[src/rtl/fast_ring_fetcher.sv]
// FAST-9/12 sample gatherer: centre pixel plus 16-pixel radius-3 ring,
// read serially from a 1-cycle-latency x/y addressed image SRAM.
module fast_ring_fetcher #(
  parameter int PIXEL_DEPTH = 8,
  parameter int X_MAX       = 5,
  parameter int Y_MAX       = 5
) (
  input  logic                          clk,
  input  logic                          rst,
  input  logic                          start,
  input  logic [$clog2(X_MAX)-1:0]      cx,
  input  logic [$clog2(Y_MAX)-1:0]      cy,
  output logic                          busy,
  output logic                          done,
  output logic [PIXEL_DEPTH-1:0]        center_px,
  output logic [16*PIXEL_DEPTH-1:0]     ring_px,
  output logic [$clog2(X_MAX)-1:0]      sram_x_addr,
  output logic [$clog2(Y_MAX)-1:0]      sram_y_addr,
  output logic                          sram_ren,
  output logic                          sram_wen,
  input  logic [PIXEL_DEPTH-1:0]        sram_rdat
);

  localparam int XW = $clog2(X_MAX);
  localparam int YW = $clog2(Y_MAX);
  localparam int XC = XW + 2;
  localparam int YC = YW + 2;

  localparam logic signed [XC-1:0] XLIM = XC'(X_MAX);
  localparam logic signed [YC-1:0] YLIM = YC'(Y_MAX);

  typedef enum logic [1:0] {
    IDLE,
    ISSUE,
    DRAIN,
    DONE
  } state_t;

  state_t state;
  state_t state_nx;

  logic [4:0]           seq_idx;
  logic [XW-1:0]        cx_q;
  logic [YW-1:0]        cy_q;
  logic signed [2:0]    odx;
  logic signed [2:0]    ody;
  logic signed [XC-1:0] px;
  logic signed [YC-1:0] py;
  logic                 oob;

  logic                   pend_vld;
  logic                   pend_oob;
  logic [4:0]             pend_idx;
  logic [3:0]             ring_k;
  logic [PIXEL_DEPTH-1:0] cap;

  // Slot 0 is the centre; slot k+1 is ring point k.
  always_comb begin
    odx = 3'sd0;
    ody = 3'sd0;
    case (seq_idx)
      5'd1:  begin odx =  3'sd0; ody = -3'sd3; end
      5'd2:  begin odx =  3'sd1; ody = -3'sd3; end
      5'd3:  begin odx =  3'sd2; ody = -3'sd2; end
      5'd4:  begin odx =  3'sd3; ody = -3'sd1; end
      5'd5:  begin odx =  3'sd3; ody =  3'sd0; end
      5'd6:  begin odx =  3'sd3; ody =  3'sd1; end
      5'd7:  begin odx =  3'sd2; ody =  3'sd2; end
      5'd8:  begin odx =  3'sd1; ody =  3'sd3; end
      5'd9:  begin odx =  3'sd0; ody =  3'sd3; end
      5'd10: begin odx = -3'sd1; ody =  3'sd3; end
      5'd11: begin odx = -3'sd2; ody =  3'sd2; end
      5'd12: begin odx = -3'sd3; ody =  3'sd1; end
      5'd13: begin odx = -3'sd3; ody =  3'sd0; end
      5'd14: begin odx = -3'sd3; ody = -3'sd1; end
      5'd15: begin odx = -3'sd2; ody = -3'sd2; end
      5'd16: begin odx = -3'sd1; ody = -3'sd3; end
      default: begin odx = 3'sd0; ody = 3'sd0; end
    endcase
  end

  always_comb begin
    px  = $signed({2'b00, cx_q}) + XC'(odx);
    py  = $signed({2'b00, cy_q}) + YC'(ody);
    oob = (px < 0) || (px >= XLIM) ||
          (py < 0) || (py >= YLIM);
  end

  assign busy     = (state != IDLE);
  assign done     = (state == DONE);
  assign sram_wen = 1'b0;
  assign sram_ren = (state == ISSUE) && !oob;

  // Idle addresses are parked at zero so they never carry X.
  assign sram_x_addr = sram_ren ? px[XW-1:0] : '0;
  assign sram_y_addr = sram_ren ? py[YW-1:0] : '0;

  always_comb begin
    state_nx = state;
    unique case (state)
      IDLE:  if (start) state_nx = ISSUE;
      ISSUE: if (seq_idx == 5'd16) state_nx = DRAIN;
      DRAIN: state_nx = DONE;
      DONE:  state_nx = IDLE;
      default: state_nx = IDLE;
    endcase
  end

  always_ff @(posedge clk or posedge rst) begin
    if (rst) begin
      state   <= IDLE;
      seq_idx <= '0;
      cx_q    <= '0;
      cy_q    <= '0;
    end else begin
      state <= state_nx;
      if (state == IDLE && start) begin
        cx_q    <= cx;
        cy_q    <= cy;
        seq_idx <= '0;
      end else if (state == ISSUE) begin
        seq_idx <= seq_idx + 5'd1;
      end
    end
  end

  assign cap    = pend_oob ? '0 : sram_rdat;
  assign ring_k = pend_idx[3:0] - 4'd1;

  // The slot tag trails the issue by one cycle to meet the read data.
  always_ff @(posedge clk or posedge rst) begin
    if (rst) begin
      pend_vld  <= 1'b0;
      pend_oob  <= 1'b0;
      pend_idx  <= '0;
      center_px <= '0;
      ring_px   <= '0;
    end else begin
      pend_vld <= (state == ISSUE);
      pend_oob <= oob;
      pend_idx <= seq_idx;
      if (pend_vld) begin
        if (pend_idx == 5'd0)
          center_px <= cap;
        else
          ring_px[ring_k*PIXEL_DEPTH +: PIXEL_DEPTH] <= cap;
      end
    end
  end

endmodule

[config.mk]
export PLATFORM = ihp-sg13g2
export DESIGN_NAME = fast_ring_fetcher
export DESIGN_NICKNAME = d
export VERILOG_FILES = /design/src/rtl/fast_ring_fetcher.sv
export SDC_FILE = /design/constraint.sdc
export NUM_CORES = 1
export LEC_CHECK = 0
export BUFFER_PORTS_ARGS = -buffer_cell sg13g2_buf_1
export CELL_PAD_IN_SITES_DETAIL_PLACEMENT = 1
export CELL_PAD_IN_SITES_GLOBAL_PLACEMENT = 2
export CORE_ASPECT_RATIO = 1.5
export CORE_MARGIN = 20
export CORE_UTILIZATION = 38
export DETAILED_ROUTE_END_ITERATION = 7
export GPL_TIMING_DRIVEN = 0
export MAX_ROUTING_LAYER = Metal4
export PLACE_DENSITY_LB_ADDON = 0.1
export SLEW_MARGIN = 5
export SYNTH_ARGS = -nofsm -noshare
export SYNTH_HDL_FRONTEND = slang
export SYNTH_SLANG_ARGS = --single-unit
[constraint.sdc]
create_clock -name clk -period 3.7 [get_ports clk]
set_clock_uncertainty 0.05 [all_clocks]
set_input_delay 0.37 -clock clk [delete_from_list [all_inputs] [get_ports clk]]
set_output_delay 0.37 -clock clk [all_outputs]
set_load 0.02 [all_outputs]
==> impl_metrics.py, run 1 <==
metrics = {
    "synth": {
        "synth_seq_cells": 156,
        "netlist_top_cells_area": "dfrbpq_1 61%, mux2_1 18%, a22oi_1 2.3%, buf_1 2.3%, nor2b_1 1.7%",
        "yosysWarningCount": 1,
        "synth_top_area_frac": 0.607,
        "netlist_area_mm2": 0.0126,
        "synthFlopType": "dfrbpq_1",
        "synth_cell_types": 34,
        "synth_nets": 578,
        "syn_inst": 561,
        "post-synth-top-count-cell": "dfrbpq_1",
        "synth_area_leader_cell": "dfrbpq_1",
        "ys_top_cells_by_count": "156 x dfrbpq_1, 128 x mux2_1, 40 x buf_1, 28 x inv_1, 27 x a22oi_1",
        "yosysSeqAreaShare": 0.607,
        "synth_area_per_cell_um2": 22.4,
    },
    "setup_path": {
        "startpoint_type": "flop",
        "crit_end": "sram_y_addr[0]",
        "rr_worst_depth": 12,
        "worstPathMaxFanout": 8,
        "arrival_ns": 2.45,
        "r2r-start": "seq_idx[1]$_DFFE_PP0P_",
        "cp_data_required_time_ns": 3.28,
        "endpoint_kind": "output port",
        "startpoint": "seq_idx[1]$_DFFE_PP0P_",
        "crit_type": "reg -> out",
        "r2r_end": "pend_oob$_DFF_PP0_",
        "rrSetupSlack_ns": 1.61,
    },
    "power_and_ir_drop": {
        "vdd_drop_max_mv": 3.34,
        "p_total_uw": 7460,
        "p_leak_uw": 1.09,
        "comb_power_share": 0.308,
        "power.internal_uw": 5300,
        "swShare": 0.289,
        "clock_power_share": 0.251,
        "power.switching_uw": 2150,
        "seqPwrFrac": 0.441,
        "pwr_density_cell_mw_per_mm2": 477,
    },
    "outcome": {
        "status": "finished, violations left",
        "violations": "fanout limit",
    },
    "floorplanning": {
        "core_mm2": 0.0325,
        "io-pin-count": 163,
        "rows": 58,
        "dieHeight_um": 263,
        "die_w_um": 189,
        "die-area_mm2": 0.0496,
        "tap_cells": 0,
        "initial_core_util": 0.387,
    },
    "grt": {
        "grt_pass1_wl_um": 45800,
        "gr-total-overflow": 0,
        "grt_max_degree": 17,
        "grtUsageTotal": 0.116,
        "antenna_found_initial": 0,
        "grt_pass1_vias": 5716,
    },
    "run": {
        "maxCapViolCount": 0,
    },
    "sta": {
        "slew_headroom": 0.799,
        "period_needed_ns": 2.87,
        "slew_viol_final": 0,
        "worst_pin_slew_ns": 0.504,
        "fanout_violations": 1,
        "fmax_mhz": 348,
        "final_hold_viol_count": 0,
        "fin_crit_sh": 0.776,
        "rsz0062_at_grt": "false",
        "hold_ws_ns": 0.145,
        "setup_ws_ns": 0.827,
        "finalSetupViolCount": 0,
    },
    "final_layout": {
        "diodes": 0,
        "num-fill-cells": 2070,
        "drive_above_1_share": 0.0861,
        "fin_cells": 825,
        "syn2layout_area_growth_pct": 24.3,
        "nets": 840,
    },
    "cts": {
        "h-tree-depth": 5,
        "clk_pin_slew_ns": 0.03,
        "clock_latency_ns": 0.36,
        "cts_post_setup_buffers_inserted": 0,
        "hold_buffers": 0,
        "numClockSinks": 156,
        "cts_made_buffers": 49,
        "cts_resized": 0,
        "clock-root-buffer": "buf_8",
        "clk_path_buf_depth": 3,
        "cts_tree": "done",
    },
    "placed_design": {
        "portBuffers": 161,
        "gp_congestion": 0.691,
        "place_inst": 772,
        "dp_hpwl_um": 23800,
        "place_ws_ns": 1.22,
    },
    "route": {
        "drt-wirelength-per-cell_um": 37.1,
        "route.vias.total": 5184,
        "first_pass_iters": 4,
        "first_iter_violations": 188,
        "routed_wl_um": 30600,
        "via_per_inst": 6.28,
        "drc": 0,
        "drtAntennaViolNets": 0,
    },
    "min_path": {
        "hold_depth": 2,
        "hold_path.class": "in -> reg",
        "min_from": "cx[0]",
    },
}
## registers in the layout (all words and copies together), names as in the netlist
name       count
state          2
cx_q           3
pend_vld       1
ring_px      128
seq_idx        5
pend_idx       5
center_px      8
cy_q           3
pend_oob       1
## worst max-delay path, stage by stage (launching register included)
cell and delay [ns]:
dfrbpq_1 0.22, buf_16 0.09, buf_1 0.16, buf_2 0.13, buf_1 0.17, or2_1 0.15
nor2_1 0.04, a21oi_1 0.21, a21oi_1 0.15, o21ai_1 0.13, nand4_1 0.13, buf_1 0.19
nor4_2 0.15, buf_1 0.17
## logic make-up (layout without fill, tap and decap cells)
family	Yosys count	count (layout)	synth area share
DFF	156	156	0.607
muxes	128	128	0.185
and+or+nand+nor	121	121	0.0927
buffers and inverters	80	344	0.0495
AOI/OAI and AO/OA	64	64	0.0526
xor gates and xnor gates	11	11	0.0127
other	1	1	0.000577
## per-layer routing
metal   vias up  wire (um)  track usage  share of wire
Metal2     2523      17300        0.222           0.57
Metal1     2601          -            -              -
Metal4        0        443     0.000991          0.014
Metal3       60      12900        0.122           0.42
Metal5        -          0            -              0
## cells in the final DEF, fill, tap and decap left out, types with 6 or more instances in the layout
cell | Yosys | layout
buf_16 | 1 | 17
nor3_1 | 10 | 10
buf_1 | 40 | 251
or2_1 | 7 | 7
dfrbpq_1 | 156 | 156
a22oi_1 | 27 | 27
o21ai_1 | 23 | 23
mux2_1 | 128 | 128
nand2_1 | 26 | 26
xor2_1 | 6 | 6
nor4_2 | 6 | 6
inv_1 | 28 | 32
a21oi_1 | 7 | 7
buf_8 | 2 | 35
buf_2 | 8 | 8
nor2b_1 | 23 | 23
nand2b_1 | 8 | 8
nor2_1 | 14 | 14
## how the worst min path moves through the flow
| stage | to | slack [ns] |
|---|---|---|
| after floorplan | pend_idx[0]$_DFF_PP0_ | 0.14 |
| after global placement | pend_idx[0]$_DFF_PP0_ | 0.15 |
| after detailed placement | pend_idx[0]$_DFF_PP0_ | 0.15 |
| after CTS | cx_q[0]$_DFFE_PP0P_ | 0.12 |
| after global routing | cx_q[0]$_DFFE_PP0P_ | 0.12 |
| final | cx_q[0]$_DFFE_PP0P_ | 0.15 |
## power groups by stage
stage	clock, uW	combinational, uW	sequential, uW
global route	1970	2510	3340
detailed placement	0	2320	3320
global placement	0	2220	3330
finish	1870	2300	3290
CTS	1890	2340	3300
floorplan	0	1310	3530
## final cells by class
cell class / count / area (um^2) / area share
multi-input cells: 324 / 4310 / 0.276
flip-flops and latches: 156 / 7640 / 0.489
clock buffers: 49 / 1500 / 0.0962
inverters: 28 / 152 / 0.00974
plain buffers: 52 / 470 / 0.0300
repair buffers: 211 / 1530 / 0.0979
clock inverters: 4 / 21.8 / 0.00139
tie cells: 1 / 7.26 / 0.000464
## metrics by stage
stage / util / TNS (ns) / cell area, um^2
6_report: 0.481 / 0 / 15600
5_1_grt: 0.481 / 0 / 15600
4_1_cts: 0.481 / 0 / 15600
3_5_place_dp: 0.434 / 0 / 14100
3_3_place_gp: 0.423 / -80.03 / 13800
2_1_floorplan: - / 0 / 12600
(Power assumes the default switching activity.)
==> run 2, diff against run 1 <==
- ABC_AREA: not set -> 1
- CORE_UTILIZATION: 38 -> 36
- clock period: 3.7 -> 2.7 ns (I/O delays scaled with it)
==> run 2 against run 1 <==
  * The run still ends with fanout limit unresolved
  * Clock power increased by 36%
  * Flip-flop and latch count unchanged
  * Final cell count increased by 25%
  * Synthesized area increased by 1.2%
  * Total power increased by 49%
  * Register-to-register slack got worse by 0.76 ns
  * Via count increased by 15%
  * Critical path depth increased by 4
  * Critical endpoint is now sram_y_addr[1]
==> impl_metrics.py, run 2 <==
metrics = {
    "placed_design": {
        "portBuffers": 161,
        "gp_congestion": 0.649,
        "place_inst": 975,
        "dp_hpwl_um": 26100,
    },
    "setup_path": {
        "rr_worst_depth": 16,
        "rrSetupSlack_ns": 0.85,
        "startpoint_type": "flop",
        "worstPathMaxFanout": 8,
        "endpoint_kind": "output port",
        "cpMaxStageDelayCell": "dfrbpq_1",
        "r2r-start": "pend_idx[1]$_DFF_PP0_",
        "critical-path-max-stage-delay_ns": 0.22,
        "cp_data_required_time_ns": 2.38,
        "crit_type": "reg -> out",
        "arrival_ns": 2.07,
        "worstPathCellList": "buf_16 > nor2_2 > nand2_2 > nor2_2 > inv_2 > buf_8 > buf_1 > nand3_1 > a21oi_2 > inv_1 > nand2_1 > nand2_1 > nor2_1 > nand3_1 > buf_8 > nor3_2 > buf_1",
        "r2r_end": "ring_px[104]$_DFFE_PP0P_",
    },
    "synth": {
        "synth_nets": 772,
        "netlist_area_mm2": 0.0127,
        "synth_area_leader_cell": "dfrbpq_1",
        "ys_top_cells_by_count": "156 x dfrbpq_1, 127 x nand2_1, 105 x nor2_1, 93 x inv_1, 83 x o21ai_1",
        "synth_top_area_frac": 0.600,
        "yosysWarningCount": 1,
        "synth_seq_cells": 156,
        "syn_inst": 755,
        "synthFlopType": "dfrbpq_1",
        "netlist_top_cells_area": "dfrbpq_1 60%, nand2_1 7.2%, nor2_1 6.0%, o21ai_1 5.9%, a21oi_1 4.0%",
        "synth_cell_types": 28,
        "post-synth-top-count-cell": "dfrbpq_1",
        "synth_area_per_cell_um2": 16.9,
        "yosysSeqAreaShare": 0.600,
    },
    "final_layout": {
        "final_cell_mix": "240 x buf_1, 156 x dfrbpq_1, 127 x nand2_1, 105 x nor2_1, 96 x inv_1",
        "largest_register_ffs": 128,
        "reg.largest.list": "ring_px: 128 flops, center_px: 8 flops",
        "final_common_cell": "buf_1",
        "drive_above_1_share": 0.107,
        "final-seq-area_mm2": 0.00764,
        "fin_cells": 1030,
        "regMostFlops": "ring_px",
        "num-fill-cells": 2386,
        "multi_input_area_mm2": 0.00406,
        "nets": 1045,
        "syn2layout_area_growth_pct": 24.8,
        "diodes": 0,
    },
    "cts": {
        "numClockSinks": 156,
        "cts_tree": "done",
        "clock-root-buffer": "buf_8",
        "clock_latency_ns": 0.37,
        "cts_made_buffers": 49,
        "h-tree-depth": 5,
        "clk_pin_slew_ns": 0.03,
        "clk_path_buf_depth": 3,
        "cts_resized": 0,
    },
    "sta": {
        "slew_headroom": 0.862,
        "fmax_mhz": 418,
        "fin_crit_sh": 0.885,
        "slew_viol_final": 0,
        "hold_ws_ns": 0.0176,
        "timing.setup.tns_ns": 0,
        "finalSetupViolCount": 0,
        "worst_pin_slew_ns": 0.345,
        "fanout_violations": 1,
        "rsz0062_at_grt": "false",
        "period_needed_ns": 2.39,
        "final_hold_viol_count": 0,
    },
    "route": {
        "routed_wl_um": 32800,
        "metal2_length_um": 18700,
        "drt-wirelength-per-cell_um": 31.9,
        "first_pass_iters": 4,
        "drtAntennaViolNets": 0,
        "via_per_inst": 5.78,
        "wl_metal3_um": 13900,
        "route.metal4.wl_um": 236,
        "highest_layer": "Metal4",
        "route.vias.total": 5955,
        "drc": 0,
        "first_iter_violations": 248,
    },
    "floorplanning": {
        "die_w_um": 194,
        "io-pin-count": 163,
        "initial_core_util": 0.367,
        "core_mm2": 0.0347,
        "rows": 60,
        "dieHeight_um": 270,
        "tap_cells": 0,
        "die-area_mm2": 0.0523,
    },
    "power_and_ir_drop": {
        "pwr_density_cell_mw_per_mm2": 699,
        "p_leak_uw": 1.18,
        "vdd_drop_max_mv": 10.6,
    },
    "grt": {
        "grtUsageTotal": 0.117,
        "grt_pass1_wl_um": 49300,
        "grt_pass1_vias": 6543,
        "antenna_found_initial": 0,
        "gr-total-overflow": 0,
        "grt_max_degree": 17,
    },
    "outcome": {
        "violations": "fanout limit",
        "status": "finished, violations left",
    },
    "min_path": {
        "hold_path.class": "in -> reg",
        "min_to": "cy_q[2]$_DFFE_PP0P_",
        "min_from": "cy[2]",
        "hold_depth": 3,
    },
    "run": {
        "maxCapViolCount": 0,
    },
}
## run 2: critical path: cells and delay by family, from the launching register on
kind	cells	cell delay (ns)
buffers and inverters	7	0.71
flip-flops	1	0.22
AND/OR/NAND/NOR	9	0.64
AO/OA/AOI/OAI	1	0.13
## run 2: report_power, final
| group | switching, uW | internal [uW] |
|---|---|---|
| Sequential | 356 | 4530 |
| Clock | 791 | 1760 |
| Combinational | 2440 | 1240 |
## run 2: per-layer routing
layer | GRT usage | up-vias
Metal5 | - | -
Metal4 | 0 | 0
Metal3 | 0.127 | 40
Metal2 | 0.222 | 2834
Metal1 | - | 3081
## run 2: logic make-up (layout without fill, tap and decap cells)
group | Yosys count | in the layout | share of synthesized area
flops | 156 | 156 | 0.600
compound gates | 144 | 144 | 0.104
simple gates | 293 | 293 | 0.183
other cells | 1 | 1 | 0.000570
buf+inv | 138 | 413 | 0.0806
mux | 17 | 17 | 0.0242
xor+xnor | 6 | 6 | 0.00684
## run 2: how the worst max path moves through the flow
| stage | to | depth (start not counted) | from | slack [ns] |
|---|---|---|---|---|
| after global routing | sram_y_addr[1] | 17 | seq_idx[1]$_DFFE_PP0P_ | 0.11 |
| after floorplan | center_px[0]$_DFFE_PP0P_ | 1 | rst | 0.82 |
| final | sram_y_addr[1] | 17 | seq_idx[1]$_DFFE_PP0P_ | 0.31 |
| after global placement | ring_px[14]$_DFFE_PP0P_ | 2 | rst | 0.19 |
| after detailed placement | sram_y_addr[1] | 17 | seq_idx[1]$_DFFE_PP0P_ | 0.68 |
| after CTS | sram_y_addr[1] | 17 | seq_idx[1]$_DFFE_PP0P_ | 0.27 |
## run 2: repair_timing
item                                   in CTS  in global routing
setup buffers                               0                  0
endpoints found under the hold margin       2                  0
hold buffers                                2                  0
## run 2: layout make-up
type	instances	share of cell area
flip-flops and latches	156	0.481
multi-input cells	460	0.255
repair buffers	222	0.103
clock buffers	49	0.0946
inverters	102	0.0368
plain buffers	36	0.0280
clock inverters	4	0.00137
tie cells	1	0.000457
## run 2: metrics by stage
step                instance area, um^2  setup slack [ns]   util  power, uW
finish                            15900             0.310  0.458      11100
global placement                  13900             0.191  0.400       8450
CTS                               15900             0.274  0.458      11200
detailed placement                14300             0.684  0.413       8660
floorplan                         12700             0.818      -       7230
global route                      15900             0.108  0.458      11700
